--- src/rtl/reg8_arbiter.sv ---
// Round-robin front end for one shared load/increment register: grants a single
// requester, drives ld/inc/in for one cycle, then acks with the updated value.
module reg8_arbiter #(
    parameter int N = 4,
    parameter int W = 8
) (
    input  logic           clk,
    input  logic           rst,
    input  logic [N-1:0]   req,
    input  logic [N-1:0]   op,
    input  logic [N*W-1:0] wdata,
    output logic [N-1:0]   gnt,
    output logic [N-1:0]   ack,
    output logic [W-1:0]   rdata,
    output logic           wrap,
    output logic           busy,
    output logic           reg_ld,
    output logic           reg_inc,
    output logic [W-1:0]   reg_in,
    input  logic [W-1:0]   reg_out
);

    localparam int IW = (N > 1) ? $clog2(N) : 1;

    typedef enum logic [1:0] {
        S_IDLE = 2'd0,
        S_EXEC = 2'd1,
        S_DONE = 2'd2
    } state_t;

    state_t          state_q, state_d;
    logic [IW-1:0]   ptr_q, ptr_d;
    logic [IW-1:0]   win_q, win_d;
    logic            op_q, op_d;
    logic [W-1:0]    data_q, data_d;
    logic            wrap_pend_q, wrap_pend_d;
    logic [IW-1:0]   pick;
    logic            pick_vld;
    logic [N-1:0]    win_oh;
    logic [W-1:0]    wdata_a [N];

    generate
        for (genvar gi = 0; gi < N; gi++) begin : g_slice
            assign wdata_a[gi] = wdata[gi*W +: W];
            assign win_oh[gi]  = (win_q == IW'(gi));
        end
    endgenerate

    // Scan downward in distance so the closest set bit after the pointer wins.
    always_comb begin
        pick_vld = 1'b0;
        pick     = '0;
        for (int k = N; k >= 1; k--) begin
            logic [IW-1:0] idx;
            idx = IW'((int'(ptr_q) + k) % N);
            if (req[idx]) begin
                pick_vld = 1'b1;
                pick     = idx;
            end
        end
    end

    always_ff @(posedge clk or negedge rst) begin
        if (!rst) begin
            state_q <= S_IDLE;
        end else begin
            state_q <= state_d;
        end
    end

    always_comb begin
        state_d = state_q;
        case (state_q)
            S_IDLE:  if (pick_vld) state_d = S_EXEC;
            S_EXEC:  state_d = S_DONE;
            S_DONE:  state_d = S_IDLE;
            default: state_d = S_IDLE;
        endcase
    end

    always_ff @(posedge clk or negedge rst) begin
        if (!rst) begin
            ptr_q       <= IW'(N - 1);
            win_q       <= '0;
            op_q        <= 1'b0;
            data_q      <= '0;
            wrap_pend_q <= 1'b0;
        end else begin
            ptr_q       <= ptr_d;
            win_q       <= win_d;
            op_q        <= op_d;
            data_q      <= data_d;
            wrap_pend_q <= wrap_pend_d;
        end
    end

    always_comb begin
        ptr_d       = ptr_q;
        win_d       = win_q;
        op_d        = op_q;
        data_d      = data_q;
        wrap_pend_d = wrap_pend_q;
        case (state_q)
            S_IDLE: begin
                if (pick_vld) begin
                    win_d  = pick;
                    op_d   = op[pick];
                    data_d = wdata_a[pick];
                end
            end
            // reg_out still holds the pre-update value during EXEC.
            S_EXEC:  wrap_pend_d = !op_q && (reg_out == {W{1'b1}});
            S_DONE:  ptr_d = win_q;
            default: ;
        endcase
    end

    always_comb begin
        gnt     = '0;
        ack     = '0;
        rdata   = '0;
        wrap    = 1'b0;
        busy    = (state_q != S_IDLE);
        reg_ld  = 1'b0;
        reg_inc = 1'b0;
        reg_in  = '0;
        case (state_q)
            S_EXEC: begin
                gnt     = win_oh;
                reg_ld  = op_q;
                reg_inc = !op_q;
                reg_in  = data_q;
            end
            S_DONE: begin
                gnt   = win_oh;
                ack   = win_oh;
                rdata = reg_out;
                wrap  = wrap_pend_q;
            end
            default: ;
        endcase
    end

endmodule

--- config.mk ---
export PLATFORM = ihp-sg13g2
export DESIGN_NAME = reg8_arbiter
export DESIGN_NICKNAME = d
export VERILOG_FILES = /design/src/rtl/reg8_arbiter.sv
export SDC_FILE = /design/constraint.sdc
export NUM_CORES = 1
export LEC_CHECK = 0
export BUFFER_PORTS_ARGS = -buffer_cell sg13g2_buf_2
export CAP_MARGIN = 15
export CORE_MARGIN = 20
export CORE_UTILIZATION = 45
export CTS_CLUSTER_DIAMETER = 80
export DETAILED_ROUTE_END_ITERATION = 8
export PLACE_DENSITY_LB_ADDON = 0.1
export SYNTH_ARGS = -nofsm -noshare
export SYNTH_HDL_FRONTEND = slang
export SYNTH_SLANG_ARGS = --single-unit
--- constraint.sdc ---
create_clock -name clk -period 1.55 [get_ports clk]
set_clock_uncertainty 0.15 [all_clocks]
set_input_delay 0.3875 -clock clk [delete_from_list [all_inputs] [get_ports clk]]
set_output_delay 0.3875 -clock clk [all_outputs]
set_load 0.05 [all_outputs]
-- Word-level counts from Yosys, hierarchy flattened
Cells that the tools add are included.
- logic and storage cells: 61
- bits in registers: 16
- reductions and logical operators: 7
- mux-type cells: 30
- add/sub/neg operators: 4
- order comparisons: 6
- bitwise logic cells: 1
- equality and inequality tests: 7
- operator list (operator ; number):
    2-to-1 mux 8 bit ; 4
    binary-select mux 8 bit (select 2 bit) ; 1
    < comparator 2 x 3 -> 1 bit (second input constant) ; 5
    2-to-1 mux 1 bit ; 12
    binary-select mux 1 bit (select 2 bit) ; 5
    2-to-1 mux 2 bit ; 5
    equality test 8 bit (second input constant) ; 1
    2-to-1 mux 4 bit ; 2
    equality test 2 bit (second input constant) ; 3
    adder 2 x 1 -> 2 bit (second input constant) ; 2
    adder 2 bit (second input constant) ; 2
    equality test 2 x 1 -> 1 bit (second input constant) ; 2
    logical NOT 2 bit ; 2
    case mux 2 bit (2 select lines) ; 1
    greater-or-equal comparator 3 bit (second input constant) ; 1
    inverter 2 -> 3 bit ; 1
    != test 2 bit (second input constant) ; 1
    AND reduction 2 bit ; 1
    nonzero test 2 bit ; 1
    OR reduction 2 bit ; 1
    logical AND 1 bit ; 1
    logical NOT 1 bit ; 1

-- Longest topological paths before layout
Gate-level depths: netlist of run 1.
- depth after elaboration: 11
- mapped depth: 8
- depth with buffers taken out: 6

-- Worst setup path before layout of run 1
No wires, ideal clock.
- path kind: register -> output
- start point: reg state_q[1]
- end point: out gnt[0]
- buffers on the path: 0
- arrival time: 1027 ps
- setup slack: -14 ps
- cell stages (with the launch flop): 4
- data required time: 1012 ps
- path through: dfrbpq_1 > nor2b_1 > nor2_1 > nor3_1
- cells in the longest elaborated chain, start to end: 3
- elaborated cells between the ends (all ways): 4
- those cells by class: 2 x eq/ne; 1 x mux; 1 x reduce/logical
- ends and longest elaborated chain (element ; RTL line ; RTL):
    from (decl) ; 31 ; state_t state_q, state_d;
    from (signal assigned) ; 67 ; state_q <= state_d;
    equality test 2 x 1 -> 1 bit or equality test 2 bit (tied branches) ; 127 ; case (state_q)
    OR reduction 2 bit (no line) * ; - ;
    2-to-1 mux 4 bit * ; 127 ;
    to (decl) ; 12 ; output logic [N-1:0] gnt,
Mark *: on every way between the ends. The rest lies on a longest branch, timed or not.

-- Worst setup path in the final report of run 1
- start point: reg state_q[1]
- end point: out reg_in[0]
- cells in the longest elaborated chain, start to end: 2
- ends and longest elaborated chain (element ; RTL line ; RTL):
    equality test 2 x 1 -> 1 bit ; 127 ;
    2-to-1 mux 8 bit ; 127 ;
    to (decl) ; 19 ; output logic [W-1:0] reg_in,
No other way between the ends.

==> run metrics, run 1 <==
run status=complete, no violations; Die Outline Area=0.0114 mm²; final worst-path cycle share=94.2%; H-tree levels=2; Power Density=838 mW/mm²; post-DP HPWL=4830 µm; violation count after the first detailed-route iteration=47; clock tree from TritonCTS=built; critical path's slowest cell=dfrbpq_1; maximum fanout count along the critical path=7; critical path required time=1.01 ns; number of max-fanout violations in the final report=0; Root Buffer Master=buf_2; transition time of the tightest slew-check pin=0.232 ns; Layout area overhead=39.6%; type of the tightest min-delay check=flip-flop to flip-flop; combined area of the multi-input logic cells=approximately 0.0011 mm²; peak supply drop=5.52 mV; synthesized cell area=roughly 0.0020 mm²; final non-filler cell total=223; core area=0.00401 mm²; largest net degree at the start of global routing=9; final setup TNS=0 ns; top cell type's share of synthesized area=39.1%; Worst setup SP type=flip-flop; Synth Net Count=182; unrepaired setup endpoints after global routing=false; final critical delay including setup and external delays=1.46 ns; antenna violations before repair=0; yosys warns=1; CTS buffer count=5; placed cell count=217; Slew HR=about nine tenths; type of the setup path with the least slack=flip-flop to output port; RR Endpoint=data_q[2]$_DFFE_PN0P_; logic depth of the worst register-to-register path=7; Arrival @ worst endpoint=slightly above 0.9 ns; vias in the first global route=around 1.2k; start point of the critical path=state_q[1]$_DFFE_PN0P_; count of pins on the block boundary=78; chip height=107 µm; DR pass1 iterations=4; Avg Vias per Cell=about 5.4; clock slew at reported path FFs=0.05 ns; detailed-route via count=1208; average routed wire per standard cell=24.9 µm; final-report hold violation count=0; cell count after synthesis=132; Static Leakage=94.9 nW; remaining antenna violation count after routing=0; worst-path cell chain=nand2b_1 -> buf_1 -> nor2_1 -> buf_2; number of buffer and inverter stages on the critical path=2; total count of max-transition violations in the final report=0; peak per-stage delay on the critical path=0.19 ns; fillers=202; startpoint of the worst-slack reg-to-reg timing path=ptr_q[1]$_DFFE_PN1P_; final setup vio count=0; tap cells=0; Metal4 global-route usage=0%; count of antenna diodes in the layout=0; port bufs=77; sequential-to-total area share from yosys stat=39.1%; grt peak-use layer=Metal2; Metal3 track utilization from global routing=a little over a tenth; TritonCTS Sinks=16; die outline width=between 100 and 150 µm; global-route wire length before repair=8270 µm; number of hold buffers added after CTS=0; global-route usage over all layers=6.87%; per-instance average area after synthesis=15.2 µm²; Initial Util=50.1%; flops & latches, synth=16; distinct cell type count after synthesis=21; number of DRC violations after detailed routing=0; clock network latency to the later pin of the worst-skew pair=0.18 ns; FP Rows=16; weighted congestion reported at the end of routability-driven placement=0.601; achievable frequency=0.685 GHz; Critical Path Stages=4; crit path capture=reg_in[0]; aggregate routed wire length=5550 µm; leading area contributor after synthesis=dfrbpq_1; max-cap violations=0; Setup crit end kind=output port; total congestion overflow=0; cell family with the largest share of critical-path delay=buffers and inverters; post-layout net count=approximately 280; Seq. cell area=about 780 µm²; fraction of final layout cells with drive strength greater than 1=40.4%; slack of the worst reg-to-reg path=0.18 ns; Max Root-Sink Buffers=2; top cells by area, synth=dfrbpq_1 (39%), mux2_1 (18%), nor2_1 (6.5%), o21ai_1 (5.9%), a22oi_1 (5.4%); Metal2 Resource Use GR=roughly 18%
[tightest hold or removal path, cell delays in order, from the launching register on]
cell,delay (ns)
dfrbpq_1,0.18
inv_1,0.04
o21ai_1,0.06
[cells by family (layout without fill, tap and decap cells)]
logic type             Yosys count  after routing  share of synthesized area (%)
DFF                             16             16                           39.1
buffers and inverters           19            110                           7.96
AOI/OAI and AO/OA               26             26                           13.0
muxes                           20             20                           18.1
and+or+nand+nor                 51             51                           21.9
[area by class of cell]
class	count	area share, %
multi-input cells	97	38.3
repair buffers	92	29.5
flip-flops and latches	16	28.0
inverters	13	2.53
clock buffers	5	1.62
[repair_timing]
action | CTS | global route
endpoints found under the setup margin | 6 | 4
resized for setup | 0 | 4
setup buffers | 1 | 0
gates cloned | 0 | 0
[through the flow]
step	util, %	hold WS (ns)	power (mW)	area (µm²)	setup WS [ns]
floorplan	-	0.131	1.86	2010	0.129
global placement	68.2	0.142	2.15	2730	0.0159
detailed placement	68.2	0.144	2.19	2730	-0.0347
CTS	69.5	0.160	2.35	2790	0.0524
global route	69.9	0.183	2.49	2800	0.00450
finish	69.9	0.161	2.35	2800	0.0897
[metal layers]
metal / vias up / wire [µm]
Metal5: - / 0
Metal2: 542 / 2940
Metal3: 20 / 2500
Metal1: 646 / -
Metal4: 0 / 101
[cell usage after synthesis (all sizes together)]
| library cell | n |
|---|---|
| a21o | 2 |
| a21oi | 1 |
| a22oi | 10 |
| and2 | 9 |
| buf | 6 |
| dfrbpq | 16 |
| inv | 13 |
| mux2 | 20 |
| nand2 | 3 |
| nand2b | 7 |
| nand3b | 1 |
| nand4 | 3 |
| nor2 | 19 |
| nor2b | 2 |
| nor3 | 2 |
| nor4 | 2 |
| o21ai | 13 |
| or2 | 3 |
[how the worst min path moves through the flow]
stage	slack, ns	cells past startpoint	startpoint	endpoint
CTS	0.16	2	data_q[3]$_DFFE_PN0P_	data_q[3]$_DFFE_PN0P_
finish	0.16	2	data_q[5]$_DFFE_PN0P_	data_q[5]$_DFFE_PN0P_
global route	0.18	1	wrap_pend_q$_DFFE_PN0P_	wrap_pend_q$_DFFE_PN0P_
global placement	0.14	2	data_q[3]$_DFFE_PN0P_	data_q[3]$_DFFE_PN0P_
floorplan	0.13	2	ptr_q[0]$_DFFE_PN1P_	ptr_q[0]$_DFFE_PN1P_
detailed placement	0.14	2	data_q[3]$_DFFE_PN0P_	data_q[3]$_DFFE_PN0P_
[state kept, by name (all words and copies together) (netlist names)]
signal / flops
state_q: 2
data_q: 8
win_q: 2
op_q: 1
ptr_q: 2
wrap_pend_q: 1
[report_power, final]
| group | total (mW) | switching [mW] | internal, mW |
|---|---|---|---|
| Sequential | 0.909 | 0.0793 | 0.829 |
| Clock | 0.149 | 0.0850 | 0.0637 |
| Combinational | 1.29 | 0.792 | 0.499 |
[cell usage in the layout, fill, tap and decap left out, drive strengths merged]
cell,synthesis,layout
mux2,20,20
nand3b,1,1
and2,9,9
nand4,3,3
a21o,2,2
a21oi,1,1
buf,6,97
inv,13,13
dfrbpq,16,16
nand2,3,3
nor4,2,2
nor3,2,2
o21ai,13,13
nor2,19,19
a22oi,10,10
nand2b,7,7
or2,3,3
nor2b,2,2
Power figures use the tool's default switching activity.
==> run 2: changes to the inputs <==
Settings changed: BUFFER_PORTS_ARGS -buffer_cell sg13g2_buf_2 to unset, CORE_AREA set to 20 20 83 86, CORE_MARGIN 20 to unset, CORE_UTILIZATION 45 to unset, DIE_AREA set to 0 0 103 106, DONT_BUFFER_PORTS set to 1, RECOVER_POWER set to 25.
==> run 2 against run 1 <==
- power is 2.8% lower
- die area decreased by 4.2%
- fmax is essentially flat
- utilization decreased by 9.6 points
- first-iteration DRC count grew 26%
- combinational power decreased by 6%
- critical endpoint is now rdata[0]
- largest cell class unchanged
==> run metrics, run 2 (same netlist as run 1, synthesis figures left out) <==
Max Root-Sink Buffers=2; most frequent cells in the layout=mux2_1 (20), nor2_1 (17), buf_2 (15), dfrbpq_1 (15), buf_1 (15); vias in the first global route=1028; Initial Util=between 50% and 60%; max reg flops=8; count of pins on the block boundary=slightly below 80; Biggest register=data_q; leading cell type in the layout, fill and taps excluded=mux2_1; final setup vio count=0; Static Leakage=107 nW; CTS buffer count=5; Die Outline Area=0.0109 mm²; Root Buffer Master=buf_2; transition time of the tightest slew-check pin=0.228 ns; number of max-fanout violations in the final report=0; Layout area overhead=13.5%; DR pass1 iterations=3; aggregate routed wire length=around 5000 µm; final critical delay including setup and external delays=1.46 ns; final-report hold violation count=0; total count of max-transition violations in the final report=0; tap cells=0; Power Density=1000 mW/mm²; Overall Power=2.28 mW; max-cap violations=0; achievable frequency=0.685 GHz; global-route usage over all layers=6.34%; peak supply drop=slightly above 6 mV; critical path required time=1.01 ns; Arrival @ worst endpoint=0.92 ns; post-DP HPWL=4160 µm; fraction of final layout cells with drive strength greater than 1=20.5%; average routed wire per standard cell=around 30 µm; violation count after the first detailed-route iteration=59; TritonCTS Sinks=16; count of antenna diodes in the layout=0; FP Rows=16; largest net degree at the start of global routing=17; global-route wire length before repair=approximately 7400 µm; die outline width=103 µm; Avg Vias per Cell=just under 6; port bufs=0; type of the setup path with the least slack=flip-flop to output port; type of the tightest min-delay check=input pin to asynchronous set/reset pin; Worst setup SP type=flip-flop; antenna violations before repair=0; H-tree levels=2; post-layout net count=~210; run status=complete, no violations; Setup crit end kind=output port; chip height=106 µm; detailed-route via count=approximately 960; final worst-path cycle share=94.2%; total congestion overflow=0; weighted congestion reported at the end of routability-driven placement=around 0.60; final setup TNS=0 ns; remaining antenna violation count after routing=0; maximum fanout count along the critical path=8; clock network latency to the later pin of the worst-skew pair=0.18 ns; Slew HR=approximately nine tenths; slack of the worst reg-to-reg path=0.15 ns; clock slew at reported path FFs=~0.050 ns; core area=0.00377 mm²; clock tree from TritonCTS=built; number of DRC violations after detailed routing=0
-- run 2: timing repair --
| action | CTS | global route |
|---|---|---|
| resized for setup | 0 | 17 |
| hold buffers | 0 | 0 |
| setup buffers | 0 | 0 |
| endpoints found under the setup margin | 0 | 22 |
-- run 2: layer usage --
layer,wire [µm],track usage [%]
Metal5,0,0
Metal4,7,0
Metal3,2460,10.6
Metal2,2420,15.4
-- run 2: final timing paths --
path | start | to | cells past startpoint
max in group asynchronous | rst | ptr_q[0]$_DFFE_PN1P_ | 0
min reg2reg | data_q[1]$_DFFE_PN0P_ | data_q[1]$_DFFE_PN0P_ | 2
min | rst | state_q[1]$_DFFE_PN0P_ | 0
max reg2reg | ptr_q[1]$_DFFE_PN1P_ | data_q[7]$_DFFE_PN0P_ | 8
min in group clk | data_q[1]$_DFFE_PN0P_ | data_q[1]$_DFFE_PN0P_ | 2
max | state_q[1]$_DFFE_PN0P_ | rdata[0] | 3
-- run 2: per-stage QoR --
step | hold WS (ns) | util [%] | worst slack [ns] | instances | instance area, µm²
final | 0.146 | 60.3 | 0.0892 | 161 | 2280
after floorplan | 0.131 | - | 0.129 | 132 | 2010
after detailed placement | 0.149 | 58.2 | -0.0473 | 156 | 2200
after global routing | 0.136 | 60.3 | -0.0108 | 161 | 2280
after global placement | 0.145 | 58.2 | 0.0123 | 156 | 2200
after CTS | 0.150 | 59.4 | 0.00588 | 161 | 2240
-- run 2: report_power, final --
group          switching [mW]  internal [mW]
sequential             0.0819          0.832
combinational           0.756          0.458
clock                  0.0907         0.0638
total                   0.929           1.35
-- run 2: worst max-delay path, cell delays in order, from the launching register on --
cell,delay (ns)
dfrbpq_1,0.21
nor2b_1,0.14
buf_1,0.17
and2_2,0.22
-- run 2: area by class of cell --
class | count | area, µm²
Sequential cell | 16 | 786
Fill cell | 204 | 1500
Timing Repair Buffer | 30 | 281
Inverter | 13 | 70.8
Clock buffer | 5 | 45.4
Multi-Input combinational cell | 97 | 1090
